File: config.mk
export PLATFORM = ihp-sg13g2
export DESIGN_NAME = kc_ls1u_intc
export DESIGN_NICKNAME = d
export VERILOG_FILES = /design/src/rtl/kc_ls1u_intc.sv
export SDC_FILE = /design/constraint.sdc
export NUM_CORES = 1
export LEC_CHECK = 0
export BUFFER_PORTS_ARGS = -buffer_cell sg13g2_buf_2
export CORE_ASPECT_RATIO = 0.8
export CORE_MARGIN = 20
export CORE_UTILIZATION = 30
export CTS_CLUSTER_SIZE = 5
export DETAILED_ROUTE_END_ITERATION = 10
export GPL_ROUTABILITY_DRIVEN = 0
export GPL_TIMING_DRIVEN = 1
export PLACE_DENSITY_LB_ADDON = 0.05
export SLEW_MARGIN = 5
export SYNTH_ARGS = -nofsm -noshare
export SYNTH_HDL_FRONTEND = slang
export SYNTH_SLANG_ARGS = --single-unit
File: constraint.sdc
create_clock -name clk -period 2.4 [get_ports clk]
set_input_delay 0.48 -clock clk [delete_from_list [all_inputs] [get_ports clk]]
set_output_delay 0.48 -clock clk [all_outputs]
set_load 0.005 [all_outputs]
File: src/rtl/kc_ls1u_intc.sv
// Eight-source interrupt controller with a memory-mapped register window.
// Sources are synchronized, latched per edge/level mode, prioritised (bit 0 highest) and claimed/EOI'd by the CPU.
module kc_ls1u_intc #(
  parameter logic [23:0] BASE_ADDR  = 24'hFF_FF00,
  parameter logic [23:0] IVEC_RESET = 24'hFF_0000
) (
  input  logic        clk,
  input  logic        rst,
  input  logic [7:0]  irq_src,
  input  logic [23:0] daddr,
  input  logic        dwrite,
  input  logic [7:0]  wdata,
  output logic [7:0]  rdata,
  output logic        sel,
  output logic        INT,
  output logic [23:0] IVEC_addr,
  output logic [2:0]  INTCODE
);

  logic [7:0]  s1_q, s2_q, s3_q;
  logic [7:0]  pend_q, pend_d;
  logic [7:0]  en_q, edge_q;
  logic [7:0]  insvc_q, insvc_d;
  logic [23:0] ivec_q;
  logic        int_q;

  logic [3:0]  off;
  logic        wr;
  logic        active;
  logic [2:0]  code;
  logic        claim_go;
  logic [7:0]  claim_mask, w1c_mask, rise;

  assign sel      = (daddr[23:4] == BASE_ADDR[23:4]);
  assign off      = daddr[3:0];
  assign wr       = dwrite & sel;
  assign active   = |(pend_q & en_q);
  assign rise     = s2_q & ~s3_q;
  assign claim_go = wr && (off == 4'h3) && active;
  assign w1c_mask = (wr && (off == 4'h0)) ? wdata : 8'h00;

  // Descending scan leaves the lowest enabled pending index in code.
  always_comb begin
    code = 3'd0;
    for (int i = 7; i >= 0; i--) begin
      if (pend_q[i] & en_q[i]) code = 3'(i);
    end
  end

  always_comb begin
    claim_mask = 8'h00;
    if (claim_go) claim_mask[code] = 1'b1;
  end

  // Edge bits: a new edge beats any same-cycle clear. Level bits just follow the synchronizer.
  assign pend_d = (edge_q & (rise | (pend_q & ~(w1c_mask | claim_mask))))
                | (~edge_q & s2_q);

  always_comb begin
    insvc_d = insvc_q;
    if (claim_go) insvc_d[code] = 1'b1;
    if (wr && (off == 4'h4)) insvc_d[wdata[2:0]] = 1'b0;
  end

  always_ff @(posedge clk) begin
    if (rst) begin
      s1_q    <= 8'h00;
      s2_q    <= 8'h00;
      s3_q    <= 8'h00;
      pend_q  <= 8'h00;
      en_q    <= 8'h00;
      edge_q  <= 8'h00;
      insvc_q <= 8'h00;
      ivec_q  <= IVEC_RESET;
      int_q   <= 1'b0;
    end else begin
      s1_q    <= irq_src;
      s2_q    <= s1_q;
      s3_q    <= s2_q;
      pend_q  <= pend_d;
      insvc_q <= insvc_d;
      int_q   <= active & ~(|insvc_q);
      if (wr) begin
        case (off)
          4'h1:    en_q          <= wdata;
          4'h2:    edge_q        <= wdata;
          4'h5:    ivec_q[7:0]   <= wdata;
          4'h6:    ivec_q[15:8]  <= wdata;
          4'h7:    ivec_q[23:16] <= wdata;
          default: ;
        endcase
      end
    end
  end

  always_comb begin
    rdata = 8'h00;
    case (off)
      4'h0:    rdata = pend_q;
      4'h1:    rdata = en_q;
      4'h2:    rdata = edge_q;
      4'h3:    rdata = {active, 4'b0000, code};
      4'h5:    rdata = ivec_q[7:0];
      4'h6:    rdata = ivec_q[15:8];
      4'h7:    rdata = ivec_q[23:16];
      4'h8:    rdata = insvc_q;
      default: rdata = 8'h00;
    endcase
  end

  assign INT       = int_q;
  assign IVEC_addr = ivec_q;
  assign INTCODE   = code;

endmodule

==> results of run 1 <==
==> power by group through the flow <==
stage	sequential, uW	combinational (uW)	clock [uW]
6_report	1830	137	1480
5_1_grt	1830	153	1580
4_1_cts	1830	136	1520
3_5_place_dp	1850	136	0
3_3_place_gp	1850	134	0
2_1_floorplan	1850	78.7	0
==> worst max path at each step <==
| stage | from | to | slack, ns | cells after the start |
|---|---|---|---|---|
| 3_5_place_dp | daddr[16] | IVEC_addr[23]$_SDFFE_PP1P_ | 0.35 | 7 |
| 3_3_place_gp | daddr[15] | IVEC_addr[23]$_SDFFE_PP1P_ | 0.35 | 7 |
| 5_1_grt | pend_q[3]$_SDFF_PP0_ | rdata[7] | 0.18 | 7 |
| 2_1_floorplan | daddr[1] | rdata[5] | 0.62 | 8 |
| 6_report | pend_q[3]$_SDFF_PP0_ | rdata[7] | 0.31 | 7 |
| 4_1_cts | pend_q[3]$_SDFF_PP0_ | rdata[7] | 0.31 | 7 |
==> per-layer routing <==
metal / GRT usage, % / vias up
Metal4: 0 / 7
Metal5: 0 / -
Metal3: 12.48 / 43
Metal2: 15.32 / 1717
Metal1: - / 1935
==> layout make-up <==
cell class / instances / area share (%)
multi-input cells: 329 / 33.97
clock buffers: 17 / 7.691
tie cells: 81 / 6.034
clock inverters: 15 / 0.8380
repair buffers: 115 / 10.04
inverters: 12 / 0.7076
flip-flops and latches: 81 / 40.73
==> logic make-up (layout without fill, tap and decap cells) <==
| family | count (synthesis) | in the layout | synth area share, % |
|---|---|---|---|
| flip-flops | 81 | 81 | 52.25 |
| buffers and inverters | 42 | 159 | 4.085 |
| other | 1 | 81 | 0.09556 |
| AO/OA/AOI/OAI | 99 | 99 | 13.71 |
| multiplexers | 18 | 18 | 4.563 |
| AND/OR/NAND/NOR | 212 | 212 | 25.30 |
==> through the flow <==
step	power (uW)	setup WS [ns]	hold slack [ns]	cells	util [%]
global route	3561	0.1768	0.2629	650	40.32
CTS	3488	0.3106	0.2578	650	40.32
global placement	1983	0.3548	0.2506	618	36.88
detailed placement	1985	0.3471	0.2503	618	36.88
finish	3452	0.3129	0.2555	650	40.32
floorplan	1925	0.6231	0.2464	533	-
==> state kept, by name, summed over array words and instances (netlist names) <==
register,count
IVEC_addr,24
INT,1
s3_q,8
edge_q,8
insvc_q,8
pend_q,8
s2_q,8
en_q,8
s1_q,8
==> cell usage after synthesis, types with 6 or more instances <==
master           count
sg13g2_nand2_1      89
sg13g2_dfrbpq_1     81
sg13g2_a21oi_1      50
sg13g2_nor2b_1      28
sg13g2_buf_1        23
sg13g2_mux2_1       17
sg13g2_nor2_1       15
sg13g2_and2_1       14
sg13g2_a221oi_1     13
sg13g2_a22oi_1      13
sg13g2_a21o_1       12
sg13g2_inv_1        10
sg13g2_nand3_1      10
sg13g2_nand3b_1     10
sg13g2_o21ai_1      10
sg13g2_or2_1        10
sg13g2_nand4_1       7
sg13g2_nand2b_1      6
sg13g2_nor4_2        6
==> summary by stage, run 1 <==
Outcome
The run finished, with violations left. The checks that failed: max-fanout violations.

CTS
After clock tree synthesis, the repair step resized 0 gates. The root buffer cell chosen for the clock tree is sg13g2_buf_8. The H-tree was split into 4 levels. The maximum clock insertion buffer count is 2. In this run, post-CTS hold repair placed 0 buffers. TritonCTS built the clock tree. The later pin in the worst-skew pair is clocked with a latency of about 0.3 ns.

Buffers inserted during clock tree synthesis total 17. The clock-pin transition on the worst setup and hold timing paths is approximately 0.03 ns. The tree built by TritonCTS fans out to 81 sinks.

In this run the post-CTS setup repair buffer count came out at 0.

Global route
The number of antenna violations at the first check in global routing is 0. The total overflow left after global routing is 0. The total global routing track utilization is 6.883%. The largest net degree at the start of global routing is 17. The via count of the first global-routing pass came to 4033.

The global-route wire length before repair is 30100 um.

Logic synthesis
After synthesis the netlist holds a flip-flop and latch count of 81. After synthesis, the cell types taking the most area are sg13g2_dfrbpq_1 52%, sg13g2_nand2_1 8.5%, sg13g2_a21oi_1 6.0%. The total of warnings raised by yosys is 1. The synthesized area is 7595 um^2.

After synthesis, the netlist uses 32 different library cells. The proportion of netlist area held by the largest area contributor is a little over half. Counting every instance in the synthesized netlist gives 453. The per-instance average area after synthesis is 16.77 um^2. Summing the sequential cell areas from Yosys gives 52.25% of the chip area. The post-synthesis cell type with the largest combined area is sg13g2_dfrbpq_1. For this run, the leading register cell type out of synthesis is sg13g2_dfrbpq_1.

Critical path
The setup check on the worst reg-to-reg path leaves a slack of 1.05 ns. The critical path is of the reg -> out type. The worst reg-to-reg path cell count is 7. The start of the worst register-to-register path is pend_q[7]$_SDFF_PP0_. The slowest cell on the critical path is sg13g2_nand3_1. The type of origin of the critical path is a register.

The highest cell delay on the worst timing path is 0.24 ns. The kind of cell adding the most delay to the critical path is simple AND/OR/NAND/NOR gates. The signal on the critical path passes through a22oi_1, nand3_1, nand3b_1, o21ai_1, a21oi_1, or2_1, buf_2. The arrival time of data at the critical path endpoint is 1.61 ns. The endpoint identified for the worst register-to-register timing path is insvc_q[7]$_SDFF_PP0_. The highest net fanout along the worst path is 4. The worst setup path is captured at an output port. The number of buffers and inverters on the critical path is 1.

The required time of the critical path is 1.92 ns.

Timing
The number of max-fanout violations in the final report came to 1. The clock period could shrink to 2.087 ns. The accumulated negative setup slack is 0 ns.

The total count of max-transition violations in the final report is 0. The number of endpoints failing setup at the final stage is 0. Setup repair after global routing left no endpoint under its margin.

Clock skew on the completed layout was measured at 0.004041 ns. The worst max-slew margin expressed relative to the limit is approximately 84%. The share of the cycle needed by the critical path after routing is 86.96%. The slew at the pin closest to its max-slew limit is 0.3958 ns.

The hold violation total from the final report is 0. The maximum achievable frequency is roughly 480 MHz.

Routing
After detailed routing, the average wire length per cell comes to between 30 and 40 um. In this run the remaining antenna-violating nets after routing total 0. The total number of vias is about 3700. Dividing the detail-routed via count by the number of cells gives 5.695. The highest metal layer carrying signal wires in the routed design is Metal5. The Metal4 wirelength from detailed routing is 194 um. The total Metal3 wirelength after detailed routing is 9670 um. The detailed-route DRC error count is 0. The number of search-and-repair iterations in the first detailed-routing pass is 4. The routed length on Metal2 is 9829 um. The total wirelength of the detailed-routed design is slightly below 20000 um.

The initial DRC count is about 130.

Min path
The path with the worst hold slack has its endpoint at s2_q[2]$_SDFF_PP0_. The path class of the lowest-slack min-delay path is reg -> reg. The count of cells along the worst hold path is 1. In this run the most critical hold path is launched from s1_q[2]$_SDFF_PP0_.

Power
Net switching is 16.05% of the power. The internal power of the cells is 2897 uW. Sequential cells burn 53.1% of the power.

The clock network burns 43.0% of the power. The worst-case vdd ir drop is around 3.6 mV. The net switching power of the design is 553.9 uW.

The total leakage power is 0.9455 uW. The fraction of power consumed by combinational cells is 4.0%. In this run the power density over the cells is 354.3 nW/um^2.

Floorplanning
During tapcell insertion the tool placed 0 well taps. The horizontal extent of the die is ~220 um. In this run the count of I/O pins placed on the die edge is 80.

The region available for standard cell placement spans 24170 um^2. The area enclosed by the die boundary is 39730 um^2. The starting utilization of the core area is 31.43%. The floorplan die height is about 180 um.

The number of cell rows is 36.

Finish
The final instance area is around 9700 um^2. The net count of the finished layout is 680. In the final layout, flip-flops and latches occupy a little under 4000 um^2. The post-synthesis to final-layout area growth is 28.28%. Leaving out fill and tap cells, the most frequent cell in the layout is sg13g2_nand2_1. The library cells used most frequently in the layout, excluding fill and tap cells, are 89 x sg13g2_nand2_1, 81 x sg13g2_dfrbpq_1, 81 x sg13g2_tiehi, 79 x sg13g2_buf_2, 50 x sg13g2_a21oi_1.

The number of antenna repair diodes is 0. Cells with a size suffix above 1 make up about 17% of the layout. Fill cells in the final layout number ~1500. The multi-input combinational cell area is 3309 um^2.

Placement
The count of buffers inserted at the top-level ports is between 70 and 80. Summed over all nets, the half-perimeter wirelength after detailed placement is approximately 16000 um. Summing all placed instances gives a cell area of 8912 um^2.

Run
The number of max-cap violations is 0.
Power figures use the tool's default switching activity.
==> run 2, diff against run 1 <==
- CORE_ASPECT_RATIO: 0.8 -> unset
- CTS_CLUSTER_SIZE: 5 -> 7
- clock period: 2.4 -> 2.7 ns (I/O delays scaled with it)
==> summary by stage, run 2 (synthesis gave the netlist of run 1 again) <==
Placement
Counting tap cells, the placed design contains a total of 613 instances. Input and output buffers added on the ports amount to a little under 80. Detailed placement ended at an HPWL of 15570 um.

Critical path
The required time of the critical path is 2.16 ns. In this run the critical register-to-register path is launched from pend_q[7]$_SDFF_PP0_. The worst reg-to-reg path cell count is 7. The dominant cell type by count on the critical path is sg13g2_buf_2.

The highest net fanout along the worst path is 7. At the worst endpoint, the arrival time is 1.67 ns. STA classifies the critical path startpoint as a primary input. The worst register-to-register path has a setup slack of ~1.4 ns. The endpoint of the most critical register-to-register path is insvc_q[1]$_SDFF_PP0_. The signal on the critical path passes through buf_2, inv_1, buf_1, nand2_1, nor2_1, a221oi_1, a21oi_1, a21o_1, buf_2. STA classifies the critical path endpoint as an output port. The setup path with the least slack is of type in -> out. The highest cell delay on the worst timing path is ~0.21 ns.

The slowest stage of the critical path is the sg13g2_nor2_1 cell.

Routing
The number of search-and-repair iterations in the first detailed-routing pass is 4. For this block, the initial DRC count from the detailed router was 165. In the detailed route, the total length drawn on Metal3 is a little over 9000 um. The total wirelength of the detailed-routed design is 19480 um. The Metal4 wirelength from detailed routing is 609 um. The number of nets still failing antenna checks after routing is 0. The routed length on Metal2 is between 9000 and 10000 um. The detail-routed via count per cell is between 5 and 6. The detailed-route DRC error count is 0.

After detailed routing, the average wire length per cell comes to 30.20 um. The total number of vias is 3620.

CTS
The clock tree synthesis step divided the H-tree into 4 levels. The number of buffers added by the clock tree synthesis step is 17. Clock tree synthesis selected as its root buffer the cell sg13g2_buf_8. The clock latency at the later pin of the worst-skew pair is 0.30 ns. TritonCTS built the clock tree. Clock-pin slew was measured on the worst setup and hold paths at 0.03 ns.

The number of setup buffers added after CTS is 0. For this design, the CTS-stage hold fixing added 0 buffers. The number of cells upsized or downsized after cts is 0. No sink is reached through more buffers than the 2 on the longest clock path.

CTS saw 81 sinks.

Global route
The number of antenna violations at the first check in global routing came to 0. The largest net degree at the start of global routing is 17. The first global-routing pass estimated 29470 um of wire. The total global routing track utilization is slightly below 7%. After global routing the overflow that remains totals 0. The via count of the first global-routing pass is between 3000 and 4000.

Finish
From synthesis to final layout, the design area changed by 27.83%. The number of fillers in the final layout is between 1500 and 2000. The repair_antennas step left the layout with diodes totalling 0.

The library cells used most frequently in the layout, excluding fill and tap cells, are 89 x sg13g2_nand2_1, 81 x sg13g2_dfrbpq_1, 81 x sg13g2_tiehi, 80 x sg13g2_buf_2, 50 x sg13g2_a21oi_1. The share of layout cells above drive strength 1 is 17.21%. The most common library cell in the layout ignoring fill and taps is sg13g2_nand2_1. The flip-flop count of the largest register after layout is 24.

The multi-input combinational cells in the finished layout cover a total of 3309 um^2. For this run, the number of standard cells in the final layout without fillers is 645. The net count of the finished layout is 675.

The core occupancy in the finished layout is roughly 39%. The register cell area after layout is about 4000 um^2.

Timing
The hold violation total from the final report is 0. The total count of max-transition violations in the final report came to 0. The slew at the pin closest to its max-slew limit is 0.4994 ns. The accumulated negative setup slack is 0 ns. The number of max-fanout violations in the final report came to 1. Dividing the final minimum period by the clock period gives 81.80%. Setup repair after global routing left no endpoint under its margin.

The routed design could run at a clock period as short as 2.209 ns. The number of endpoints failing setup at the final stage is 0. Measured against its own limit, the worst slew margin works out to 80.08%. Final hold analysis gives a worst-case slack of 0.2565 ns. The worst clock skew on the final layout is between 0.004 and 0.005 ns. Derived from the worst setup path, the maximum achievable clock frequency is 452.8 MHz.

Floorplanning
The floorplan die height is 199.1 um. For this design the top-level I/O count stands at 80. In this run the standard cell core region covers 24620 um^2. For this configuration, the core starts out at a cell density of 30.85%. The tap cell count is 0. The horizontal extent of the die is 199.1 um.

The area enclosed by the die boundary is 39640 um^2. In this run the core area contains 41 standard-cell rows.

Power
Cell internal power was estimated by the tool at 2575 uW. The proportion of power drawn by flip-flops and latches is 53.0%. The total power consumption of the routed design is between 3000 and 4000 uW.

The worst-case vdd ir drop is 9.163 mV. Combinational cells account for under 10% of the total power. The net switching power of the design is 500.2 uW. In this run the static leakage power is 0.9711 uW. Net switching is 16.26% of the power. Power spread over the standard cell area amounts to 316.8 nW/um^2. The clock network accounts for a little over two fifths of the total power.

Run
The tool flagged a number of max-cap violations equal to 0.

Min path
The count of cells along the worst hold path is 1. The path class of the tightest hold or removal check is reg -> reg. The startpoint of the tightest hold check path is s1_q[1]$_SDFF_PP0_. The path with the worst hold slack has its endpoint at s2_q[1]$_SDFF_PP0_.

Outcome
The run finished, with violations left. The checks that failed: max-fanout violations.
==> run 2: cell types whose count changed in the layout (fill, tap and decap cells not counted), sizes merged <==
cell | previous run | this run
buf | 132 | 127
==> run 2: power by group through the flow <==
stage,Sequential [uW],Combinational [uW],Clock [uW]
floorplan,1640,70.0,0
global placement,1640,121,0
detailed placement,1640,122,0
CTS,1630,122,1350
global route,1630,137,1410
finish,1630,122,1330
==> run 2: layout make-up <==
type	instances	area share, %
clock buffers	17	7.718
inverters	12	0.7101
flip-flops and latches	81	40.87
clock inverters	15	0.8410
repair buffers	110	9.718
multi-input cells	329	34.09
tie cells	81	6.055
==> run 2: worst max path at each step <==
stage / from / to / cells past startpoint
2_1_floorplan: daddr[1] / rdata[5] / 8
3_3_place_gp: daddr[0] / rdata[0] / 8
3_5_place_dp: daddr[0] / rdata[5] / 9
4_1_cts: daddr[0] / rdata[5] / 9
5_1_grt: daddr[0] / rdata[5] / 9
6_report: daddr[0] / rdata[5] / 9
==> run 2: per-layer routing <==
metal   GRT usage [%]  share of wire [%]
Metal2          16.35                 50
Metal3          11.60                 47
Metal4        0.04515                3.1
Metal5              0                  0
==> run 2: worst max-delay path, delay by kind of cell <==
| kind | cells | cell delay (ns) |
|---|---|---|
| simple gates | 2 | 0.33 |
| buf+inv | 4 | 0.46 |
| compound gates | 3 | 0.33 |
==> run 2: metrics by stage <==
step	area (um^2)	setup slack, ns
final	9709	0.4913
after global routing	9709	0.3826
after CTS	9709	0.4965
after detailed placement	8878	0.4981
after global placement	8878	0.5436
after floorplan	8176	0.8031
